<file path="src/rtl/wb_sched.sv">
// DDR command-port scheduler: arbitrates the read-request queue against the write path
// with read priority, a write-starvation bound and write batching; paces write-buffer pops.
module wb_sched #(
  parameter int unsigned ADDR_W      = 27,
  parameter int unsigned BURST_WORDS = 2,
  parameter int unsigned WR_STARVE   = 64,
  parameter int unsigned WR_BATCH    = 8
) (
  input  logic              Rclk,
  input  logic              Reset,
  input  logic              RAvalid,
  input  logic [ADDR_W-1:0] RAaddr,
  output logic              RAre,
  input  logic              WAvalid,
  input  logic [ADDR_W-1:0] WAaddr,
  output logic              WAre,
  input  logic              WBempty,
  output logic              WBre,
  output logic              DcmdValid,
  output logic              DcmdWrite,
  output logic [ADDR_W-1:0] DcmdAddr,
  input  logic              DcmdReady,
  input  logic              DwrNext,
  output logic              Underrun,
  output logic              Busy
);

  localparam int unsigned STARVE_W = 8;
  localparam int unsigned BATCH_W  = 4;
  localparam int unsigned WORD_W   = 3;

  typedef enum logic [1:0] {
    IDLE    = 2'd0,
    RD_CMD  = 2'd1,
    WR_CMD  = 2'd2,
    WR_DATA = 2'd3
  } state_t;

  state_t              state_q, state_d;
  logic [STARVE_W-1:0] starve_q, starve_d;
  logic [BATCH_W-1:0]  batch_q, batch_d;
  logic [WORD_W-1:0]   word_q, word_d;
  logic                cmd_valid_q, cmd_valid_d;
  logic                cmd_write_q, cmd_write_d;
  logic [ADDR_W-1:0]   cmd_addr_q, cmd_addr_d;
  logic                busy_q, busy_d;
  logic                underrun_q, underrun_d;
  logic                wr_elig;
  logic                rd_pop, wr_pop, wb_pop;

  // State and registered outputs
  always_ff @(posedge Rclk) begin
    if (Reset) begin
      state_q     <= IDLE;
      starve_q    <= '0;
      batch_q     <= '0;
      word_q      <= '0;
      cmd_valid_q <= 1'b0;
      cmd_write_q <= 1'b0;
      cmd_addr_q  <= '0;
      busy_q      <= 1'b0;
      underrun_q  <= 1'b0;
    end else begin
      state_q     <= state_d;
      starve_q    <= starve_d;
      batch_q     <= batch_d;
      word_q      <= word_d;
      cmd_valid_q <= cmd_valid_d;
      cmd_write_q <= cmd_write_d;
      cmd_addr_q  <= cmd_addr_d;
      busy_q      <= busy_d;
      underrun_q  <= underrun_d;
    end
  end

  // Arbitration, command issue and burst pacing
  always_comb begin
    state_d     = state_q;
    batch_d     = batch_q;
    word_d      = word_q;
    cmd_write_d = cmd_write_q;
    cmd_addr_d  = cmd_addr_q;
    rd_pop      = 1'b0;
    wr_pop      = 1'b0;
    wb_pop      = 1'b0;
    wr_elig     = WAvalid && !WBempty;

    unique case (state_q)
      IDLE: begin
        if (wr_elig && (starve_q == STARVE_W'(WR_STARVE) || !RAvalid)) begin
          state_d     = WR_CMD;
          batch_d     = '0;
          cmd_write_d = 1'b1;
          cmd_addr_d  = WAaddr;
        end else if (RAvalid) begin
          state_d     = RD_CMD;
          cmd_write_d = 1'b0;
          cmd_addr_d  = RAaddr;
        end
      end
      RD_CMD: begin
        if (DcmdReady) begin
          rd_pop  = 1'b1;
          state_d = IDLE;
        end
      end
      WR_CMD: begin
        if (DcmdReady) begin
          wr_pop  = 1'b1;
          batch_d = batch_q + BATCH_W'(1);
          word_d  = WORD_W'(BURST_WORDS);
          state_d = WR_DATA;
        end
      end
      WR_DATA: begin
        if (DwrNext) begin
          wb_pop = 1'b1;
          word_d = word_q - WORD_W'(1);
          if (word_q == WORD_W'(1)) begin
            // Chain the next write without an IDLE bubble while the batch allows it
            if (wr_elig && (batch_q < BATCH_W'(WR_BATCH) || !RAvalid)) begin
              state_d     = WR_CMD;
              cmd_write_d = 1'b1;
              cmd_addr_d  = WAaddr;
            end else begin
              state_d = IDLE;
            end
          end
        end
      end
      default: state_d = IDLE;
    endcase

    starve_d = starve_q;
    if (!WAvalid || wr_pop) begin
      starve_d = '0;
    end else if (wr_elig && state_q != WR_CMD && state_q != WR_DATA &&
                 starve_q != STARVE_W'(WR_STARVE)) begin
      starve_d = starve_q + STARVE_W'(1);
    end

    cmd_valid_d = (state_d == RD_CMD) || (state_d == WR_CMD);
    busy_d      = (state_d != IDLE);
    underrun_d  = underrun_q || ((state_q == WR_DATA) && DwrNext && WBempty);
  end

  assign RAre      = rd_pop;
  assign WAre      = wr_pop;
  assign WBre      = wb_pop;
  assign DcmdValid = cmd_valid_q;
  assign DcmdWrite = cmd_write_q;
  assign DcmdAddr  = cmd_addr_q;
  assign Busy      = busy_q;
  assign Underrun  = underrun_q;

endmodule

</file>
<file path="config.mk">
export PLATFORM = ihp-sg13g2
export DESIGN_NAME = wb_sched
export DESIGN_NICKNAME = d
export VERILOG_FILES = /design/src/rtl/wb_sched.sv
export SDC_FILE = /design/constraint.sdc
export NUM_CORES = 1
export LEC_CHECK = 0
export BUFFER_PORTS_ARGS = -buffer_cell sg13g2_buf_2
export CORE_MARGIN = 20
export CORE_UTILIZATION = 58
export CTS_BUF_LIST = sg13g2_buf_4
export DETAILED_ROUTE_END_ITERATION = 6
export GPL_TIMING_DRIVEN = 0
export PLACE_DENSITY = 0.91
export SYNTH_ARGS = -nofsm -noshare
export SYNTH_HDL_FRONTEND = slang
export SYNTH_SLANG_ARGS = --single-unit
</file>
<file path="constraint.sdc">
create_clock -name Rclk -period 3.1 [get_ports Rclk]
set_input_delay 0.31 -clock Rclk [delete_from_list [all_inputs] [get_ports Rclk]]
set_output_delay 0.31 -clock Rclk [all_outputs]
set_load 0.05 [all_outputs]
</file>
==> results of run 1 <==
==> registers in the layout, indices dropped and copies added (netlist names) <==
register	count
Underrun	1
state_q	2
batch_q	4
word_q	3
starve_q	8
Busy	1
DcmdAddr	27
DcmdWrite	1
DcmdValid	1
==> power by group through the flow <==
stage | Clock [mW] | Combinational (mW) | Sequential (mW)
floorplan | 0 | 0.110 | 0.982
global placement | 0 | 0.261 | 0.914
detailed placement | 0 | 0.277 | 0.916
CTS | 0.246 | 0.278 | 0.905
global route | 0.269 | 0.298 | 0.907
finish | 0.239 | 0.279 | 0.905
==> worst reg2reg max path, stage by stage (launching register included) <==
cell	delay (ns)
dfrbpq_1	0.19
buf_4	0.09
buf_1	0.15
nor2_1	0.12
o21ai_1	0.15
buf_8	0.11
buf_1	0.16
and2_1	0.15
buf_8	0.08
buf_1	0.19
buf_4	0.17
buf_1	0.18
a221oi_1	0.13
==> through the flow <==
step           util, %  std cells
6_report          78.5        500
5_1_grt           78.5        500
4_1_cts           78.5        500
3_5_place_dp      77.0        491
3_3_place_gp      74.7        464
2_1_floorplan        -        370
==> per-layer routing <==
layer	vias to the layer above	share of wire [%]	routed length (um)
Metal1	1491	-	-
Metal2	1293	53	6840
Metal3	144	41	5290
Metal4	6	6.0	783
Metal5	-	0.57	74
==> area by class of cell <==
type / instances / area [um^2]
Tie cell: 48 / 348
Inverter: 33 / 180
Clock buffer: 9 / 131
Sequential cell: 48 / 2350
Fill cell: 393 / 1820
Multi-Input combinational cell: 214 / 2220
Buffer: 27 / 386
Timing Repair Buffer: 121 / 1050
==> worst min-delay path by stage <==
stage                                            to  slack [ns]                    start
after CTS                 DcmdAddr[13]$_SDFFE_PP0P_        0.25               WAaddr[13]
after floorplan             batch_q[2]$_SDFFE_PP0P_        0.29  batch_q[2]$_SDFFE_PP0P_
final                     DcmdAddr[16]$_SDFFE_PP0P_        0.27               WAaddr[16]
after global routing       DcmdAddr[5]$_SDFFE_PP0P_        0.24                WAaddr[5]
after global placement          Underrun$_SDFF_PP0_        0.27      Underrun$_SDFF_PP0_
after detailed placement        Underrun$_SDFF_PP0_        0.28      Underrun$_SDFF_PP0_
==> placed cells by master, fill, tap and decap left out, types with 3 or more instances in the layout <==
master / count
nor2b_1: 4
a21oi_1: 11
nor3_1: 6
buf_1: 38
o21ai_1: 38
a221oi_1: 30
a21o_1: 4
nand2b_1: 4
nand2_1: 13
buf_8: 10
buf_2: 97
nor2_1: 15
buf_4: 12
inv_1: 33
tiehi: 48
and2_1: 33
dfrbpq_1: 48
nand3_1: 5
a22oi_1: 27
or2_1: 3
xor2_1: 7
==> cells by family (layout without fill, tap and decap cells) <==
logic type	after synthesis	in the layout	synth area share, %
and+or+nand+nor	93	93	16.2
DFF	48	48	45.7
xor gates and xnor gates	9	9	2.54
buffers and inverters	60	190	11.0
other	1	48	0.141
AOI/OAI and AO/OA	111	111	24.1
muxes	1	1	0.353
==> results.sh, run 1 <==
export IMPL_num_vias=2934
export IMPL_path_common_cell="buf_1"
export IMPL_synth_top_cell_by_area="dfrbpq_1"
export IMPL_synth_area_um2=5150
export IMPL_max_stage_delay_ns=0.19
export IMPL_fin_setup_tns_ns=0
export IMPL_track_usage_pct=9.91
export IMPL_crit_type="reg2reg"
export IMPL_finalCriticalPeriod_ns=1.99
export IMPL_postCtsSetupBuffers=0
export IMPL_ys_types=31
export IMPL_end_kind="flip-flop"
export IMPL_yosys_warnings=1
export IMPL_crit_chain="buf_4, buf_1, nor2_1, o21ai_1, buf_8, buf_1, and2_1, buf_8, buf_1, buf_4, buf_1, a221oi_1"
export IMPL_grt_max_degree=9
export IMPL_synth_top_flop_cell="dfrbpq_1"
export IMPL_syn_inst=323
export IMPL_crit_fanout=8
export IMPL_power_leakage_nw=153
export IMPL_cts_hold_buf=0
export IMPL_cts_resized=0
export IMPL_diodes=0
export IMPL_clk_latency_ns=0.23
export IMPL_path_buf_inv=8
export IMPL_yosys_top_cells_count="dfrbpq_1 (48), o21ai_1 (38), and2_1 (33), inv_1 (33), a221oi_1 (30)"
export IMPL_hold_path_class="in2reg"
export IMPL_crit_arrival_ns=2.08
export IMPL_clock_sinks=48
export IMPL_clock_power_share_pct=16.8
export IMPL_swShare_pct=22.6
export IMPL_hold_viol_final=0
export IMPL_start_util_pct=60.6
export IMPL_dr_pass1_iters=4
export IMPL_finalClockSkew_ns=0.00429
export IMPL_p_comb_share_pct=19.6
export IMPL_post_dp_hpwl_mm=10.8
export IMPL_path_clk_slew_ns=0.05
export IMPL_grt_first_pass_wirelength_mm=19.4
export IMPL_cpMaxStageDelayCell="dfrbpq_1"
export IMPL_place_area_um2=6540
export IMPL_drtIter0Drc=336
export IMPL_finalNetCount=563
export IMPL_finalMaxSlewViolations=0
export IMPL_cts_max_path_buffers=2
export IMPL_place_gp_congestion=0.521
export IMPL_rsz0062_at_grt="false"
export IMPL_ctsHtreeMaxLevel=3
export IMPL_cts_tree="built"
export IMPL_dieArea_um2=18000
export IMPL_clock_fmax_mhz=504
export IMPL_pwr_share_seq_pct=63.6
export IMPL_design_core_area_um2=8490
export IMPL_die_h_um=134
export IMPL_cts_root_buf="buf_4"
export IMPL_synth_seq_area_share_pct=45.7
export IMPL_r2r_start="state_q[0]$_SDFF_PP0_"
export IMPL_drc=0
export IMPL_path_delay_family="buffers and inverters"
export IMPL_design_area_um2=6670
export IMPL_yosysTopAreaCellShare_pct=45.7
export IMPL_layout_setup_ws_ns=1.11
export IMPL_required_ns=3.19
export IMPL_status="completed"
export IMPL_use_metal3_pct=13.4
export IMPL_fin_crit_sh_pct=64.0
export IMPL_fin_worst_hold_slack_ns=0.266
export IMPL_totalWireLength_mm=13.0
export IMPL_place_ws_ns=1.07
export IMPL_fanout_violations=0
export IMPL_drive_gt1_share_pct=24.4
export IMPL_drv_cap=0
export IMPL_area_growth_pct=29.5
export IMPL_p_per_area_nw_per_um2=214
export IMPL_grt_busiest_layer="Metal2"
export IMPL_metal2_usage_pct=28.3
export IMPL_overflow=0
export IMPL_post_drt_wl_per_cell_um=26.0
export IMPL_portBuffers=94
export IMPL_rr_worst_depth=12
export IMPL_cp_depth=12
export IMPL_tightest_slew_ns=0.405
export IMPL_rrSetupSlack_ns=1.11
export IMPL_internal_power_mw=1.10
export IMPL_finalPower_mw=1.42
export IMPL_avgSynthCellArea_um2=15.9
export IMPL_whs_path_depth=3
export IMPL_tapCellCount=0
export IMPL_die_width_um=134
export IMPL_antenna_found_initial=0
export IMPL_boundaryPins=95
export IMPL_crit_path_start_kind="flip-flop"
export IMPL_synth_seq_cells=48
export IMPL_grt_pass1_vias=2794
export IMPL_p_sw_mw=0.322
export IMPL_worstSetupStartpoint="state_q[0]$_SDFF_PP0_"
export IMPL_endpoint="DcmdAddr[20]$_SDFFE_PP0P_"
export IMPL_slew_headroom_pct=83.9
export IMPL_setup_viol=0
export IMPL_yosys_top_cells_area="dfrbpq_1 (46%), a221oi_1 (8.5%), o21ai_1 (6.7%), and2_1 (5.8%), a22oi_1 (5.7%)"
export IMPL_r2r_end="DcmdAddr[20]$_SDFFE_PP0P_"
export IMPL_rows=24
export IMPL_ant_nets=0
export IMPL_avgViaCountPerCell=5.87
export IMPL_ir_drop_v=0.00261
export IMPL_numCtsBuffers=9
export IMPL_synth_most_common_cell="dfrbpq_1"
export IMPL_metal4_usage_pct=0
No activity file was read; power rests on OpenSTA's default activity.
==> run 2, diff against run 1 <==
CORE_UTILIZATION = 54   (was 58)
PLACE_DENSITY = 0.85   (was 0.91)
clock period = 1.9 ns   (was 3.1 ns; I/O delays follow)
==> run 2 against run 1 <==
  * First-iteration DRC count fell by 40%
  * Critical path depth unchanged
  * Count of clock-buffer cells in the layout stayed put
  * Die area grew 5.2%
  * Largest cell class unchanged
  * Final cell count did not move
==> results.sh, run 2 (synthesized netlist as in run 1, its figures left out) <==
export IMPL_totalWireLength_mm=12.7
export IMPL_boundaryPins=95
export IMPL_required_ns=1.98
export IMPL_regArea_um2=2350
export IMPL_die_h_um=138
export IMPL_grt_max_degree=9
export IMPL_crit_arrival_ns=1.88
export IMPL_cts_root_buf="buf_4"
export IMPL_start_util_pct=55.9
export IMPL_whs_path_depth=3
export IMPL_layout_setup_ws_ns=0.0948
export IMPL_post_dp_hpwl_mm=10.4
export IMPL_wl_metal2_mm=6.52
export IMPL_grt_first_pass_wirelength_mm=19.4
export IMPL_fin_worst_hold_slack_ns=0.135
export IMPL_r2r_end="DcmdAddr[12]$_SDFFE_PP0P_"
export IMPL_wl_metal3_mm=5.63
export IMPL_slew_headroom_pct=85.6
export IMPL_layout_commonest_cell="buf_2"
export IMPL_cts_resized=2
export IMPL_hold_viol_final=0
export IMPL_status="completed"
export IMPL_numCtsBuffers=9
export IMPL_overflow=0
export IMPL_largest_reg_flops=27
export IMPL_dieArea_um2=18900
export IMPL_cts_tree="built"
export IMPL_design_core_area_um2=9210
export IMPL_tapCellCount=0
export IMPL_rrSetupSlack_ns=0.09
export IMPL_ir_drop_v=0.00416
export IMPL_track_usage_pct=8.98
export IMPL_grt_pass1_vias=2893
export IMPL_hold_path_class="in2reg"
export IMPL_r2r_start="state_q[0]$_SDFF_PP0_"
export IMPL_die_width_um=138
export IMPL_final_cell_mix="buf_2 (100), tiehi (48), dfrbpq_1 (47)"
export IMPL_drtIter0Drc=201
export IMPL_dr_pass1_iters=4
export IMPL_antenna_found_initial=0
export IMPL_drive_gt1_share_pct=25.4
export IMPL_finalMaxSlewViolations=0
export IMPL_metal4_wirelength_um=581
export IMPL_path_clk_slew_ns=0.05
export IMPL_nFillCells=473
export IMPL_postCtsSetupBuffers=0
export IMPL_p_per_area_nw_per_um2=348
export IMPL_clock_sinks=48
export IMPL_end_kind="flip-flop"
export IMPL_fin_crit_sh_pct=95.0
export IMPL_rows=25
export IMPL_fanout_violations=0
export IMPL_crit_type="reg2reg"
export IMPL_setup_viol=0
export IMPL_finalClockSkew_ns=0.00773
export IMPL_ant_nets=0
export IMPL_drc=0
export IMPL_power_leakage_nw=191
export IMPL_ctsHtreeMaxLevel=3
export IMPL_crit_fanout=8
export IMPL_cts_max_path_buffers=2
export IMPL_clock_fmax_mhz=554
export IMPL_portBuffers=94
export IMPL_crit_path_start_kind="flip-flop"
export IMPL_num_vias=3013
export IMPL_avgViaCountPerCell=6.03
export IMPL_place_ws_ns=-0.0381
export IMPL_endpoint="DcmdAddr[12]$_SDFFE_PP0P_"
export IMPL_finalNetCount=563
export IMPL_cts_hold_buf=0
export IMPL_area_growth_pct=29.9
export IMPL_rsz0062_at_grt="false"
export IMPL_clk_latency_ns=0.23
export IMPL_tightest_slew_ns=0.361
export IMPL_finalCriticalPeriod_ns=1.81
export IMPL_place_gp_congestion=0.592
export IMPL_diodes=0
export IMPL_rr_worst_depth=12
export IMPL_worstSetupStartpoint="state_q[0]$_SDFF_PP0_"
export IMPL_post_drt_wl_per_cell_um=25.5
export IMPL_drv_cap=0
export IMPL_multi_input_area_um2=2230
==> run 2: changes by cell type in the layout (fill, tap and decap cells not counted) <==
| cell | before | now |
|---|---|---|
| buf_1 | 38 | 35 |
| nor4_2 | 1 | 2 |
| buf_2 | 97 | 100 |
| dfrbpq_1 | 48 | 47 |
| nor4_1 | 2 | 1 |
| dfrbpq_2 | 0 | 1 |
==> run 2: metal layers <==
metal,up-vias,GRT usage (%),share of wire [%]
Metal1,1494,-,-
Metal3,136,13.7,44
Metal5,-,0,0
Metal2,1383,23.3,51
Metal4,0,0.147,4.6
==> run 2: critical path, cell delays in order, from the launching register on <==
cell and delay (ns):
dfrbpq_1 0.18, buf_4 0.07, buf_1 0.13, nor2_1 0.15, o21ai_1 0.12, buf_8 0.10, buf_1 0.14, and2_1 0.13
buf_8 0.08, buf_2 0.12, buf_2 0.11, buf_2 0.13, a221oi_1 0.19
==> run 2: layout make-up <==
type                            count  share of cell area (%)
Buffer                             27                    5.78
Clock buffer                        9                    1.95
Inverter                           33                    2.69
Multi-Input combinational cell    214                    33.4
Sequential cell                    48                    35.2
Tie cell                           48                    5.21
Timing Repair Buffer              121                    15.8
==> run 2: through the flow <==
step / total power, mW / instance area (um^2) / std cells / setup TNS (ns) / util, %
after floorplan: 1.78 / 5490 / 370 / 0 / -
after global placement: 1.92 / 6340 / 464 / 0 / 68.9
after detailed placement: 1.94 / 6540 / 491 / -0.260 / 71.0
after CTS: 2.33 / 6670 / 500 / 0 / 72.5
after global routing: 2.40 / 6690 / 500 / 0 / 72.6
final: 2.32 / 6690 / 500 / 0 / 72.6
==> run 2: power breakdown <==
group,switching (mW),internal [mW]
Clock,0.217,0.174
Sequential,0.0238,1.45
Combinational,0.284,0.171
==> run 2: how the worst min path moves through the flow <==
stage / slack, ns / end / from
2_1_floorplan: 0.29 / batch_q[2]$_SDFFE_PP0P_ / batch_q[2]$_SDFFE_PP0P_
3_3_place_gp: 0.27 / Underrun$_SDFF_PP0_ / Underrun$_SDFF_PP0_
3_5_place_dp: 0.28 / Underrun$_SDFF_PP0_ / Underrun$_SDFF_PP0_
4_1_cts: 0.13 / DcmdAddr[22]$_SDFFE_PP0P_ / WAaddr[22]
5_1_grt: 0.13 / DcmdAddr[15]$_SDFFE_PP0P_ / WAaddr[15]
6_report: 0.14 / DcmdAddr[22]$_SDFFE_PP0P_ / WAaddr[22]
==> run 3, diff against run 2 <==
ABC_AREA = 1   (was default)
CORE_UTILIZATION = 53   (was 54)
==> run 3 against run 2 <==
  * Maximum frequency is 10% higher
  * Synthesized cell count down 6.5%
  * Sequential share of layout area grew 2.5 points
  * Die area down 3.4%
  * Highest routed layer unchanged
==> results.sh, run 3 <==
export IMPL_cts_hold_buf=0
export IMPL_syn_inst=302
export IMPL_grt_first_pass_wirelength_mm=15.9
export IMPL_dp_cells=457
export IMPL_max_stage_delay_ns=0.25
export IMPL_grt_pass1_vias=2490
export IMPL_drc=0
export IMPL_fin_crit_sh_pct=86.3
export IMPL_clock_power_share_pct=15.2
export IMPL_yosys_top_cells_area="dfrbpq_1 (49%), a21oi_1 (12%), o21ai_1 (6.6%), nor2b_1 (6.0%), buf_8 (3.4%)"
export IMPL_clock_sinks=48
export IMPL_cts_tree="built"
export IMPL_rows=24
export IMPL_finalClockSkew_ns=0.00665
export IMPL_dieArea_um2=18300
export IMPL_synth_seq_cells=48
export IMPL_crit_chain="nand2_2, inv_2, nand3_1, nand2b_1, a21oi_2, buf_8, buf_2, buf_16, buf_1, o21ai_1, a21oi_1"
export IMPL_synth_top_cell_by_area="dfrbpq_1"
export IMPL_die_width_um=135
export IMPL_tightest_slew_ns=0.241
export IMPL_synth_most_common_cell="a21oi_1"
export IMPL_fin_setup_tns_ns=0
export IMPL_avgSynthCellArea_um2=15.9
export IMPL_finalNetCount=529
export IMPL_drv_cap=0
export IMPL_overflow=0
export IMPL_crit_fanout=8
export IMPL_yosysTopAreaCellShare_pct=48.9
export IMPL_place_gp_congestion=0.559
export IMPL_drive_gt1_share_pct=29.8
export IMPL_tapCellCount=0
export IMPL_finalMaxSlewViolations=0
export IMPL_fin_util_pct=72.3
export IMPL_diodes=0
export IMPL_place_area_um2=6110
export IMPL_layout_setup_ws_ns=0.261
export IMPL_hold_viol_final=0
export IMPL_path_buf_inv=5
export IMPL_layout_commonest_cell="buf_2"
export IMPL_synth_top_flop_cell="dfrbpq_1"
export IMPL_synth_area_um2=4810
export IMPL_clk_latency_ns=0.23
export IMPL_cts_root_buf="buf_4"
export IMPL_crit_type="reg2reg"
export IMPL_drtIter0Drc=161
export IMPL_swShare_pct=24.4
export IMPL_final_cell_mix="buf_2 (94), a21oi_1 (61), dfrbpq_1 (48), tiehi (48), o21ai_1 (35)"
export IMPL_rsz0062_at_grt="false"
export IMPL_slew_headroom_pct=90.4
export IMPL_ir_drop_v=0.00381
export IMPL_stdcell_count=466
export IMPL_design_area_um2=6240
export IMPL_crit_arrival_ns=1.74
export IMPL_cpMaxStageDelayCell="dfrbpq_1"
export IMPL_area_growth_pct=29.6
export IMPL_track_usage_pct=7.87
export IMPL_setup_viol=0
export IMPL_ys_types=24
export IMPL_finalPower_mw=2.52
export IMPL_yosys_warnings=1
export IMPL_design_core_area_um2=8620
export IMPL_ctsHtreeMaxLevel=3
export IMPL_numCtsBuffers=9
export IMPL_required_ns=2.00
export IMPL_start_util_pct=55.8
export IMPL_avgViaCountPerCell=5.16
export IMPL_internal_power_mw=1.91
export IMPL_post_dp_hpwl_mm=8.68
export IMPL_path_clk_slew_ns=0.05
export IMPL_fin_worst_hold_slack_ns=0.164
export IMPL_largest_reg_flops=27
export IMPL_p_comb_share_pct=24.0
export IMPL_crit_path_start_kind="flip-flop"
export IMPL_end_kind="flip-flop"
export IMPL_postCtsSetupBuffers=0
export IMPL_grt_max_degree=9
export IMPL_path_delay_family="buffers and inverters"
export IMPL_pwr_share_seq_pct=60.8
export IMPL_clock_fmax_mhz=610
export IMPL_cts_resized=0
export IMPL_power_leakage_nw=186
export IMPL_dr_pass1_iters=4
export IMPL_status="completed"
export IMPL_die_h_um=135
export IMPL_num_vias=2403
export IMPL_yosys_top_cells_count="a21oi_1 (61), dfrbpq_1 (48), o21ai_1 (35)"
export IMPL_ant_nets=0
export IMPL_boundaryPins=95
export IMPL_post_drt_wl_per_cell_um=22.1
export IMPL_antenna_found_initial=0
export IMPL_p_per_area_nw_per_um2=404
export IMPL_synth_seq_area_share_pct=48.9
export IMPL_finalCriticalPeriod_ns=1.64
export IMPL_place_ws_ns=0.133
export IMPL_cts_max_path_buffers=2
export IMPL_fanout_violations=0
export IMPL_portBuffers=93
export IMPL_hold_path_class="in2reg"
export IMPL_p_sw_mw=0.615
export IMPL_totalWireLength_mm=10.3
run 3: cell count changes after synthesis, moves of 9 or more:
| cell | previous run | this run |
|---|---|---|
| a21oi_1 | 11 | 61 |
| and2_1 | 33 | 0 |
| a221oi_1 | 30 | 0 |
| nor2b_1 | 4 | 32 |
| a22oi_1 | 27 | 1 |
| buf_1 | 11 | 1 |
| inv_1 | 33 | 24 |
run 3: path summary, 6_finish.rpt:
path,from,end,slack (ns),cells after the start
max,state_q[0]$_SDFF_PP0_,DcmdAddr[9]$_SDFFE_PP0P_,0.26,11
min,WAaddr[26],DcmdAddr[26]$_SDFFE_PP0P_,0.16,3
max reg2reg,state_q[0]$_SDFF_PP0_,DcmdAddr[9]$_SDFFE_PP0P_,0.26,11
min reg2reg,batch_q[2]$_SDFFE_PP0P_,batch_q[2]$_SDFFE_PP0P_,0.29,2
run 3: per-layer routing:
metal	up-vias	track usage [%]	wire length (um)
Metal5	-	0	0
Metal4	0	0.157	231
Metal3	49	11.5	4100
Metal2	1020	21.0	5990
Metal1	1334	-	-
run 3: cell type report:
| type | instances | area, um^2 |
|---|---|---|
| fillers | 424 | 2380 |
| flip-flops and latches | 48 | 2350 |
| multi-input cells | 209 | 1910 |
| repair buffers | 108 | 954 |
| plain buffers | 16 | 381 |
| tie cells | 48 | 348 |
| inverters | 28 | 160 |
| clock buffers | 9 | 131 |
run 3: worst min-delay path: cells and delay by family:
kind | cells | cell delay (ns)
AOI/OAI and AO/OA | 2 | 0.11
buffers and inverters | 1 | 0.06
run 3: kinds of logic (layout without fill, tap and decap cells):
kind of cell | Yosys count | count (layout) | synth area share [%]
simple gates | 103 | 103 | 18.7
flops | 48 | 48 | 48.9
compound gates | 106 | 106 | 21.0
buf+inv | 44 | 161 | 11.2
other cells | 1 | 48 | 0.151
run 3: power by group through the flow:
stage          clock network, mW  logic, mW  registers (mW)
2_1_floorplan                  0      0.261            1.70
3_3_place_gp                   0      0.581            1.55
3_5_place_dp                   0      0.610            1.55
4_1_cts                    0.393      0.611            1.53
5_1_grt                    0.433      0.647            1.54
6_report                   0.383      0.606            1.53
